### src/rtl/bus_dev_pkg.sv
// Shared constants and helpers for the bus device port.
// The address field is the top ADDR_W bits of every packet.
package bus_dev_pkg;

  localparam int ADDR_W = 8;
  localparam logic [ADDR_W-1:0] BROADCAST_DEFAULT = 8'hFF;
  // Widest packet the address helper can take; narrower packets are zero-extended.
  localparam int MAX_PKT_W = 256;

  function automatic logic [ADDR_W-1:0] pkt_addr(
    input logic [MAX_PKT_W-1:0] pkt,
    input int unsigned          pkt_w
  );
    return ADDR_W'(pkt >> (pkt_w - ADDR_W));
  endfunction

endpackage

### src/rtl/bus_dev_fifo.sv
// Show-ahead FIFO: o_data is the head entry whenever o_empty is low.
// A pop is ignored while empty; a push into a full FIFO is accepted only alongside a valid pop.
module bus_dev_fifo #(
  parameter int width = 16,
  parameter int depth = 8,
  localparam int AW   = $clog2(depth),
  localparam int CW   = AW + 1
) (
  input  logic             clk,
  input  logic             rst,
  input  logic             i_push,
  input  logic [width-1:0] i_data,
  input  logic             i_pop,
  output logic [width-1:0] o_data,
  output logic             o_full,
  output logic             o_empty,
  output logic [CW-1:0]    o_count
);

  logic [width-1:0] r_mem [depth];
  logic [AW-1:0]    r_wr_ptr;
  logic [AW-1:0]    r_rd_ptr;
  logic [CW-1:0]    r_count;
  logic             w_rd;
  logic             w_wr;

  assign o_empty = (r_count == '0);
  assign o_full  = (r_count == CW'(depth));
  assign o_count = r_count;
  assign o_data  = r_mem[r_rd_ptr];

  // A full FIFO takes a write only when the same edge frees the head slot.
  assign w_rd = i_pop && !o_empty;
  assign w_wr = i_push && (!o_full || w_rd);

  always_ff @(posedge clk) begin
    if (w_wr) begin
      r_mem[r_wr_ptr] <= i_data;
    end
  end

  always_ff @(posedge clk or posedge rst) begin
    if (rst) begin
      r_wr_ptr <= '0;
      r_rd_ptr <= '0;
      r_count  <= '0;
    end else begin
      if (w_wr) begin
        r_wr_ptr <= r_wr_ptr + 1'b1;
      end
      if (w_rd) begin
        r_rd_ptr <= r_rd_ptr + 1'b1;
      end
      case ({w_wr, w_rd})
        2'b10:   r_count <= r_count + 1'b1;
        2'b01:   r_count <= r_count - 1'b1;
        default: r_count <= r_count;
      endcase
    end
  end

endmodule

### src/rtl/bus_dev_port.sv
// Bus device port: TX FIFO toward the bus, RX FIFO toward the device, drop/underflow status.
// Define BUS_DEV_ADDR_FILTER_EN to accept only packets addressed to id or broadcast.
module bus_dev_port
  import bus_dev_pkg::*;
#(
  parameter int               pckg_sz   = 16,
  parameter int               depth     = 8,
  parameter logic [ADDR_W-1:0] id        = 8'd0,
  parameter logic [ADDR_W-1:0] broadcast = BROADCAST_DEFAULT
) (
  input  logic               clk,
  input  logic               reset,
  input  logic               tx_valid,
  input  logic [pckg_sz-1:0] tx_data,
  output logic               tx_ready,
  output logic               pndng,
  output logic [pckg_sz-1:0] D_pop,
  input  logic               pop,
  input  logic               push,
  input  logic [pckg_sz-1:0] D_push,
  output logic               rx_valid,
  output logic [pckg_sz-1:0] rx_data,
  input  logic               rx_ready,
  output logic [7:0]         rx_drop_cnt,
  output logic               pop_err
);

  logic       w_tx_full;
  logic       w_tx_empty;
  logic       w_tx_wr;
  logic       w_rx_full;
  logic       w_rx_empty;
  logic       w_rx_deq;
  logic       w_addr_ok;
  logic       w_rx_cand;
  logic       w_rx_drop;
  logic [7:0] r_drop_cnt;
  logic       r_pop_err;

  // Ready comes from the registered count only, so a same-edge pop never opens a full FIFO.
  assign tx_ready = !w_tx_full;
  assign pndng    = !w_tx_empty;
  assign w_tx_wr  = tx_valid && tx_ready;

  bus_dev_fifo #(
    .width (pckg_sz),
    .depth (depth)
  ) u_tx_fifo (
    .clk     (clk),
    .rst     (reset),
    .i_push  (w_tx_wr),
    .i_data  (tx_data),
    .i_pop   (pop),
    .o_data  (D_pop),
    .o_full  (w_tx_full),
    .o_empty (w_tx_empty),
    .o_count ()
  );

`ifdef BUS_DEV_ADDR_FILTER_EN
  logic [MAX_PKT_W-1:0] w_push_ext;
  logic [ADDR_W-1:0]    w_push_addr;
  assign w_push_ext  = MAX_PKT_W'(D_push);
  assign w_push_addr = pkt_addr(w_push_ext, pckg_sz);
  assign w_addr_ok   = (w_push_addr == id) || (w_push_addr == broadcast);
`else
  assign w_addr_ok   = 1'b1;
`endif

  assign rx_valid  = !w_rx_empty;
  assign w_rx_deq  = rx_valid && rx_ready;
  assign w_rx_cand = push && w_addr_ok;
  // A dequeue on the same edge frees a slot, so a full FIFO only drops without one.
  assign w_rx_drop = w_rx_cand && w_rx_full && !w_rx_deq;

  bus_dev_fifo #(
    .width (pckg_sz),
    .depth (depth)
  ) u_rx_fifo (
    .clk     (clk),
    .rst     (reset),
    .i_push  (w_rx_cand),
    .i_data  (D_push),
    .i_pop   (rx_ready),
    .o_data  (rx_data),
    .o_full  (w_rx_full),
    .o_empty (w_rx_empty),
    .o_count ()
  );

  always_ff @(posedge clk or posedge reset) begin
    if (reset) begin
      r_drop_cnt <= 8'd0;
      r_pop_err  <= 1'b0;
    end else begin
      if (w_rx_drop && (r_drop_cnt != 8'hFF)) begin
        r_drop_cnt <= r_drop_cnt + 8'd1;
      end
      if (pop && w_tx_empty) begin
        r_pop_err <= 1'b1;
      end
    end
  end

  assign rx_drop_cnt = r_drop_cnt;
  assign pop_err     = r_pop_err;

endmodule
### config.mk
export PLATFORM = asap7
export DESIGN_NAME = bus_dev_port
export DESIGN_NICKNAME = d
export VERILOG_FILES = /design/src/rtl/bus_dev_pkg.sv /design/src/rtl/bus_dev_fifo.sv /design/src/rtl/bus_dev_port.sv
export SDC_FILE = /design/constraint.sdc
export NUM_CORES = 1
export LEC_CHECK = 0
export ABC_AREA = 0
export BUFFER_PORTS_ARGS = -buffer_cell BUFx2_ASAP7_75t_R
export CORE_MARGIN = 1.2
export CORE_UTILIZATION = 34
export CORNER = BC
export DETAILED_ROUTE_END_ITERATION = 12
export PLACE_DENSITY = 0.54
export SETUP_SLACK_MARGIN = 5.0
export SLEW_MARGIN = 20
export SYNTH_ARGS = -nofsm -noshare
export SYNTH_HDL_FRONTEND = slang
export SYNTH_SLANG_ARGS = --single-unit
### constraint.sdc
# times in ps, capacitances in fF
create_clock -name clk -period 250 [get_ports clk]
set_input_delay 25 -clock clk [delete_from_list [all_inputs] [get_ports clk]]
set_output_delay 25 -clock clk [all_outputs]
set_load 2 [all_outputs]
==> results of run 1 <==
[cell type report]
type	instances	area, um^2
clock buffer	27	7.173
sequential	285	85.64
clock inverter	5	1.035
tap	174	5.074
multi-input combinational	977	94.65
fill	2706	335.1
inverter	129	5.788
timing repair buffer	246	23.63
tie	29	1.268
[critical path, cell delays in order, from the launching register on]
cell and delay (ps):
DFFASRHQNx1 43, BUFx6f 20, BUFx16f 19, NAND2x2 7
OA211x2 26, OR3x1 20, OA21x2 15, BUFx3 15
[report_power, final]
group          internal (mW)  switching [mW]
combinational           3.16            2.44
sequential              3.31           0.687
clock                  0.824           0.666
[through the flow]
step / setup WS (ps) / util [%]
floorplan: 5.182 / -
global placement: 20.77 / 36.27
detailed placement: 18.56 / 36.27
CTS: -22.45 / 39.82
global route: -28.80 / 40.09
finish: -21.91 / 40.09
[metal layers]
metal	up-vias	global-route usage, %	routed length [um]
M1	5294	-	-
M6	0	0	0
M7	-	0	0
M3	521	15.06	2107
M4	87	1.173	258
M5	0	1.227	93
M2	7540	17.89	1913
[cells by family (layout without fill, tap and decap cells)]
| group | count (synthesis) | count (layout) | share of synthesized area [%] |
|---|---|---|---|
| AO/OA/AOI/OAI | 488 | 488 | 25.18 |
| AND/OR/NAND/NOR | 470 | 470 | 21.79 |
| flip-flops | 285 | 285 | 44.07 |
| buffers and inverters | 228 | 407 | 7.329 |
| XOR/XNOR | 17 | 17 | 1.403 |
| adder cells (fa/ha/maj) | 2 | 2 | 0.2101 |
| other | 1 | 29 | 0.02251 |
[how the worst max path moves through the flow]
stage / endpoint / slack (ps) / cells past startpoint
detailed placement: u_rx_fifo.o_count[2] / 19 / 10
global placement: u_rx_fifo.o_count[2] / 21 / 9
floorplan: u_rx_fifo.o_count[2] / 5 / 9
global route: rx_data[5] / -29 / 7
finish: rx_data[5] / -22 / 7
CTS: D_pop[10] / -22 / 7
[what timing repair did]
action                     CTS  global route
cloned                      11             3
hold buffers               102             0
setup endpoints to repair   32            32
hold endpoints to repair   280             0
pin swaps                    8             7
gates resized for setup     79            25
setup buffers                6             1
[synth_stat cells (2+ instances only)]
cell type / n / share of area, %
AND3x2: 2 / 0.11
NAND3x2: 2 / 0.30
AND3x4: 3 / 0.32
OR2x2: 36 / 1.6
OA21x2: 100 / 5.3
BUFx6f: 11 / 0.83
OR4x1: 8 / 0.42
AND4x1: 3 / 0.16
OA211x2: 100 / 6.0
XNOR2x2: 16 / 1.3
AO21x2: 34 / 1.8
FAx1: 2 / 0.21
DFFHQNx1: 256 / 38
NAND2x1: 152 / 6.8
BUFx2: 58 / 2.2
INVx1: 129 / 2.9
AOI211x1: 2 / 0.18
OAI21x1: 40 / 2.4
BUFx3: 25 / 1.1
BUFx4f: 5 / 0.30
AND3x1: 6 / 0.27
AO21x1: 211 / 9.5
OR3x1: 45 / 2.0
DFFASRHQNx1: 29 / 5.7
AND2x2: 7 / 0.32
AND4x2: 6 / 0.36
NOR2x1: 198 / 8.9
[flip-flops by register name, indices dropped and copies added, names as in the netlist]
signal / count
pop_err: 1
u_tx_fifo.o_count: 4
u_rx_fifo.r_mem: 128
u_tx_fifo.r_mem: 128
u_tx_fifo.r_rd_ptr: 3
rx_drop_cnt: 8
u_rx_fifo.r_rd_ptr: 3
u_rx_fifo.r_wr_ptr: 3
u_tx_fifo.r_wr_ptr: 3
u_rx_fifo.o_count: 4
==> out/metrics.cfg, run 1 <==
[outcome]
status=finished, violations left
violations=negative setup slack

[floorplan]
start_util_pct=34.74
rows=87
ios=82
core_area_um2=559.4
fp.dieW_um=26.31
die_y_um=26.31
die_area_um2=692.1

[global_routing]
grt_pass1_vias=12045
track_usage_pct=7.314
grt_max_degree=34
grt_first_pass_wirelength_um=6578
grt_overflow_total=0

[power]
power_leakage_nw=136.5
power_mw=11.08
max-vdd-ir-drop_mv=11.37
powerDensity_nw_per_um2=49390

[placed_design]
postPlaceCellArea_um2=202.9
dp_hpwl_um=2440
routabilityCongestion=0.5369
port_buffers=81
place_inst=1717

[final_layout]
syn_to_final_growth_pct=15.39
antennaDiodeCount=0
nets=1726
drive_gt1_share_pct=34.92
fin_area_um2=224.3
final-instance-count-excl-fill=1872
final_cell_mix=DFFHQNx1 (256), AO21x1 (211), NOR2x1 (198), BUFx2 (161), NAND2x1 (149)
mostFrequentLayoutCell=DFFHQNx1

[critical_path]
startpoint=u_rx_fifo.r_rd_ptr[0]
arrival_ps=247
crit_type=reg -> out
critPathLaunchType=register
crit_path_end_kind=output port
crit_required_ps=225
cp_max_fo=8
r2r-end=u_rx_fifo.o_count[2]
reg2reg_from=u_rx_fifo.o_count[1]
ff2ff_setup_slack_ps=17
r2r_cells=9

[route]
drt_iter0_drc=200
vias_per_cell=7.181
first_pass_iters=4
num_vias=13442
drc=0
wl_per_cell_um=2.335
ant_nets=0
routed_wl_um=4372

[sta]
fin_skew_ps=8.208
worst_slack_ps=-21.91
finalSetupViolCount=32
hold_slack_ps=4.037
rsz0062_at_grt=true
maxSlewViolCount=0
maxSlewHeadroom_pct=62.08
fin_crit_sh_pct=108.8
worst_pin_slew_ps=121.3
fin_tns_setup_ps=-582.4
period_minus_slack_ps=271.9
fmax_mhz=3678
hold_violations=0

[logic_synthesis]
ys_seq_area_share_pct=44.07
synthFlopType=DFFHQNx1
ys_async_sr_fraction_pct=10.18
postSynthAreaPerCell_um2=0.1303
ys_warn_count=1
netlist_instances=1491
synth_seq_cells=285
synth_area_um2=194.4
synth_cell_types=32

[clocking]
cts-root-buf=BUFx8
clk_latency_ps=69
clock_sinks=285
clk_pin_slew_worst_paths_ps=14
clk_path_buf_depth=3
htreeDepth=1
tritoncts.num_buffers=18
cts_tree=done

[flow_run]
maxCapViolCount=0

[min_path]
holdCritPathClass=in -> reg
hold_depth=4
worstHoldStart=D_push[14]
holdPathEnd=u_rx_fifo.r_mem[7][14]

Power figures use the tool's default switching activity.
==> run 2, diff against run 1 <==
Settings changed: ABC_AREA 0 to 1, GPL_TIMING_DRIVEN set to 0, PLACE_DENSITY 0.54 to 0.52.
==> run 2 against run 1 <==
Compared with the run above: the run still ends with negative setup slack unresolved; synthesized cell count is 5.4% lower; fmax grew 1.5%; sequential power fell by 7.2%; final area shrank 1.1%; total power shrank 4.5%; clock skew fell by 2.0 ps; critical path depth rose by 1; area after synthesis down 2.0%; first-iteration DRC count is 11% lower; highest routed layer unchanged.
==> out/metrics.cfg, run 2 <==
[logic_synthesis]
synth_cell_types=28
synthTopCellsByCount=AO21x1 (322), NAND2x1 (318), DFFHQNx1 (256), OA21x2 (256), BUFx2 (58)
ys_async_sr_fraction_pct=10.18
yosysMostFrequentCell=AO21x1
ys_seq_area_share_pct=44.98
postSynthAreaPerCell_um2=0.1349
synthFlopType=DFFHQNx1
netlist_instances=1411
synth_area_um2=190.4
ys_warn_count=1
synth_top_area_share_pct=39.21
yosysTopAreaCell=DFFHQNx1
synth.top_cells.by_area=DFFHQNx1 (39%), AO21x1 (15%), NAND2x1 (15%), OA21x2 (14%), DFFASRHQNx1 (5.8%)
synth_seq_cells=285

[critical_path]
crit_cells=8
crit_required_ps=225
crit_type=reg -> out
critPathLaunchType=register
cp_max_fo=6
arrival_ps=243
ff2ff_setup_slack_ps=16
startpoint=u_tx_fifo.r_rd_ptr[0]
r2r-end=u_rx_fifo.r_mem[3][9]
worstPathCellList=INVx2, BUFx6f, BUFx12f, AO21x1, AO21x1, AO21x1, NAND2x1, BUFx3
reg2reg_from=u_rx_fifo.o_count[2]
max_stage_delay_ps=52
crit_path_end_kind=output port
cp_slowest_cell=DFFASRHQNx1
r2r_cells=7
path_common_cell=AO21x1
critPathBufInv=4
cp_top_family=buffers and inverters

[sta]
fin_crit_sh_pct=107.1
worst_pin_slew_ps=193.7
fin_skew_ps=6.241
maxSlewHeadroom_pct=39.46
hold_violations=0
maxSlewViolCount=0
fmax_mhz=3733
period_minus_slack_ps=267.9
hold_slack_ps=5.482
worst_slack_ps=-17.87
finalSetupViolCount=32
rsz0062_at_grt=true

[clocking]
clk_latency_ps=67
cts-root-buf=BUFx8
clk_pin_slew_worst_paths_ps=16
cts_tree=done
clk_path_buf_depth=3
tritoncts.num_buffers=18
htreeDepth=1
clock_sinks=285

[power]
max-vdd-ir-drop_mv=9.747
powerDensity_nw_per_um2=47710
power_leakage_nw=136.0
power_mw=10.58

[final_layout]
syn_to_final_growth_pct=16.54
final_cell_mix=AO21x1 (322), NAND2x1 (317), OA21x2 (256), DFFHQNx1 (256), BUFx2 (144)
drive_gt1_share_pct=37.55
fill_cells=2690
mostFrequentLayoutCell=AO21x1
antennaDiodeCount=0
nets=1679

[min_path]
worstHoldStart=tx_data[5]
hold_depth=4
holdPathEnd=u_tx_fifo.r_mem[6][5]
holdCritPathClass=in -> reg

[flow_run]
maxCapViolCount=0

[floorplan]
die_y_um=26.06
rows=87
start_util_pct=34.35
ios=82
core_area_um2=554.3
die_area_um2=679.3
fp.dieW_um=26.06

[global_routing]
grt_max_degree=30
grt_first_pass_wirelength_um=6454
grt_overflow_total=0
grt_pass1_vias=11957
track_usage_pct=7.390

[placed_design]
dp_hpwl_um=3081
routabilityCongestion=0.5630
preCtsSetupSlack_ps=11.49
port_buffers=80

[outcome]
status=finished, violations left
violations=negative setup slack

[route]
drc=0
wl_per_cell_um=2.325
drt_iter0_drc=178
first_pass_iters=6
vias_per_cell=7.008
ant_nets=0
num_vias=12789
routed_wl_um=4243

-- run 2: cell type report --
cell class	count	area, um^2	area share [%]
clock buffer	25	6.867	3.095
timing repair inverter	1	0.08748	0.03943
inverter	37	1.779	0.8017
buffer	96	10.85	4.889
tap	174	5.074	2.287
timing repair buffer	179	14.94	6.735
multi-input combinational	992	94.71	42.69
clock inverter	7	0.6561	0.2957
sequential	285	85.64	38.60
tie	29	1.268	0.5717
-- run 2: worst max-delay path by stage --
stage / end / slack, ps
after CTS: rx_data[4] / -22
after global routing: D_pop[3] / -27
after detailed placement: u_tx_fifo.o_count[2] / 11
after global placement: u_tx_fifo.o_count[2] / 12
final: D_pop[1] / -18
after floorplan: u_tx_fifo.o_count[2] / 20
-- run 2: cells by family (layout without fill, tap and decap cells) --
| group | Yosys count | after routing | synth area share [%] |
|---|---|---|---|
| other | 1 | 29 | 0.02297 |
| XOR/XNOR | 27 | 27 | 2.274 |
| AO/OA/AOI/OAI | 599 | 599 | 29.81 |
| flip-flops | 285 | 285 | 44.98 |
| AND/OR/NAND/NOR | 364 | 364 | 17.42 |
| buffers and inverters | 133 | 345 | 5.276 |
| adder cells (fa/ha/maj) | 2 | 2 | 0.2144 |
-- run 2: what timing repair did --
item	4_1_cts	5_1_grt
endpoints found under the hold margin	265	0
gates cloned	2	4
hold buffers	71	0
setup buffers	14	9
pin swaps	30	26
endpoints found under the setup margin	32	34
gates resized for setup	109	36
-- run 2: worst register-to-register path: stages (launching register included) --
cell	delay (ps)
DFFASRHQNx1	61
NAND3x2	31
OAI21x1	27
NOR2x2	32
NAND2x2	21
BUFx6f	24
NAND2x1	14
OA21x2	16
-- run 2: stage by stage --
stage	setup TNS (ps)	instance area [um^2]	cells	utilization, %
global route	-738.0	221.9	1825	40.03
CTS	-508.0	219.6	1812	39.61
global placement	0	202.5	1693	36.53
detailed placement	0	202.5	1693	36.53
finish	-429.8	221.9	1825	40.03
floorplan	0	191.6	1439	-
-- run 2: routing by layer --
layer  wire, um  global-route usage (%)  vias to the layer above
M1            -                       -                     5141
M2         1768                   17.36                     7156
M7            0                       0                        -
M6            0                       0                        0
M3         2154                   15.93                      427
M5           79                   1.042                        0
M4          240                   1.294                       65
-- run 2: where the power goes --
part,switching [mW],total [mW],internal [mW]
clock network,0.661,1.45,0.788
registers,0.579,3.71,3.14
logic,2.35,5.42,3.07
==> run 3, diff against run 2 <==
Settings changed: PLACE_DENSITY 0.52 to 0.53.
Clock period 250 ps to 220 ps, I/O delays scaled along.
==> run 3 against run 2 <==
Compared with the run above: the flow still finishes with violations (negative setup slack); largest cell class unchanged; utilization up 0.56 points; count of clock-buffer cells in the layout grew 1; sequential power is 13% higher; die area stayed put; via count rose by 2.7%; cell count increased by 2.1%; clock skew rose by 1.5 ps; largest power group unchanged.
==> out/metrics.cfg, run 3 (synthesized netlist as in run 2, its figures left out) <==
[outcome]
status=finished, violations left
violations=negative setup slack

[clocking]
tritoncts.num_buffers=18
clk_latency_ps=70
clock_sinks=285
cts-root-buf=BUFx8
clk_path_buf_depth=3
clk_pin_slew_worst_paths_ps=16
htreeDepth=1
cts_tree=done

[route]
wl_per_cell_um=2.317
ant_nets=0
num_vias=13139
vias_per_cell=7.049
drc=0
drt_iter0_drc=197
routed_wl_um=4318
first_pass_iters=5

[sta]
worst_pin_slew_ps=207.1
maxSlewViolCount=0
rsz0062_at_grt=true
fin_crit_sh_pct=120.2
worst_slack_ps=-44.33
hold_slack_ps=1.586
maxSlewHeadroom_pct=35.29
fin_skew_ps=7.696
period_minus_slack_ps=264.3
fmax_mhz=3783
hold_violations=0
finalSetupViolCount=32

[placed_design]
dp_hpwl_um=3072
place_inst=1693
port_buffers=80
routabilityCongestion=0.5637

[critical_path]
r2r-end=u_tx_fifo.o_count[2]
reg2reg_from=u_tx_fifo.o_count[0]
crit_required_ps=198
crit_path_end_kind=output port
cp_max_fo=10
r2r_cells=11
crit_type=reg -> out
ff2ff_setup_slack_ps=6
arrival_ps=242
critPathLaunchType=register

[final_layout]
antennaDiodeCount=0
fill_cells=2642
multiInputGateArea_um2=95.35
nets=1718
final_cell_mix=AO21x1 (322), NAND2x1 (307), OA21x2 (256), DFFHQNx1 (256), BUFx2 (188)
seqCellArea_um2=85.64
fin_util_pct=40.59
syn_to_final_growth_pct=18.16
mostFrequentLayoutCell=AO21x1
drive_gt1_share_pct=39.76
final-instance-count-excl-fill=1864

[min_path]
holdPathEnd=u_tx_fifo.r_mem[4][13]
hold_depth=4
holdCritPathClass=in -> reg
worstHoldStart=tx_data[13]

[power]
p_int_mw=7.874
seq_power_share_pct=35.1
p_sw_mw=4.124
max-vdd-ir-drop_mv=11.46
p_sw_share_pct=34.37
clockPowerShare_pct=13.9
power_leakage_nw=138.3
power_mw=12.00
powerDensity_nw_per_um2=53330
comb_power_share_pct=51.0

[global_routing]
grt_overflow_total=0
grt_first_pass_wirelength_um=6620
grt_pass1_vias=12168
grt_max_degree=30
track_usage_pct=7.589

[floorplan]
rows=87
core_area_um2=554.3
ios=82
die_area_um2=679.3
fp.dieW_um=26.06
die_y_um=26.06
start_util_pct=34.35

[flow_run]
maxCapViolCount=0

==> run 3: changes by cell type in the layout (fill, tap and decap cells not counted), sizes merged <==
cell     previous run  this run
CKINVDC             0         2
INV                45        42
BUF               300       340
==> run 3: how the worst max path moves through the flow <==
stage                                from                    end  slack, ps  depth (start not counted)
detailed placement   u_rx_fifo.o_count[2]  u_rx_fifo.r_mem[6][7]        -15                          7
CTS                 u_rx_fifo.r_rd_ptr[1]            rx_data[12]        -47                          7
finish              u_rx_fifo.r_rd_ptr[0]             rx_data[6]        -44                          8
global route        u_rx_fifo.r_rd_ptr[0]             rx_data[3]        -52                          8
floorplan            u_tx_fifo.o_count[0]   u_tx_fifo.o_count[2]       -0.3                         11
global placement     u_rx_fifo.o_count[2]  u_rx_fifo.r_mem[6][8]        -14                          7
==> run 3: critical path, cell delays in order (launching register included) <==
cell and delay (ps):
DFFASRHQNx1 42, BUFx6f 17, INVx3 10, BUFx4f 19, AO21x1 18, AO21x1 17, AO21x1 18, NAND2x1 12
BUFx2 17
==> run 3: timing repair <==
action / 4_1_cts / 5_1_grt
hold buffers: 102 / 1
hold endpoints to repair: 265 / 2
resized for setup: 101 / 32
endpoints found under the setup margin: 240 / 132
cloned: 6 / 1
setup buffers: 23 / 10
pin swaps: 29 / 17
==> run 3: cell type report <==
type | count | area share (%)
plain buffers | 95 | 4.757
clock buffers | 26 | 3.014
clock inverters | 6 | 0.5314
inverters | 37 | 0.8101
multi-input cells | 992 | 42.39
flip-flops and latches | 285 | 38.07
well taps | 174 | 2.255
tie cells | 29 | 0.5638
repair buffers | 219 | 7.589
repair inverters | 1 | 0.02592
==> run 3: per-stage QoR <==
stage	instance area [um^2]	TNS, ps	worst slack [ps]
after floorplan	191.7	-0.3411	-0.3411
after global placement	202.6	-1131	-13.98
after detailed placement	202.6	-1291	-15.36
after CTS	222.9	-1340	-46.59
after global routing	225.0	-1542	-52.33
final	225.0	-1239	-44.33
==> run 3: metal layers <==
metal  vias up  part of all wire [%]  wire length (um)  GRT usage, %
M5           0                   1.9                83         1.195
M7           -                     0                 0             0
M3         501                    50              2145         15.92
M6           0                     0                 0             0
M4          75                   6.5               282         1.470
M2        7344                    42              1807         18.13
M1        5219                     -                 -             -
==> run 3: power by group through the flow <==
stage          sequential (mW)  clock (mW)  combinational, mW
2_1_floorplan             4.23           0               4.75
3_3_place_gp              4.29           0               5.56
3_5_place_dp              4.29           0               5.58
4_1_cts                   4.22        1.70               6.04
5_1_grt                   4.26        1.75               6.39
6_report                  4.21        1.67               6.12
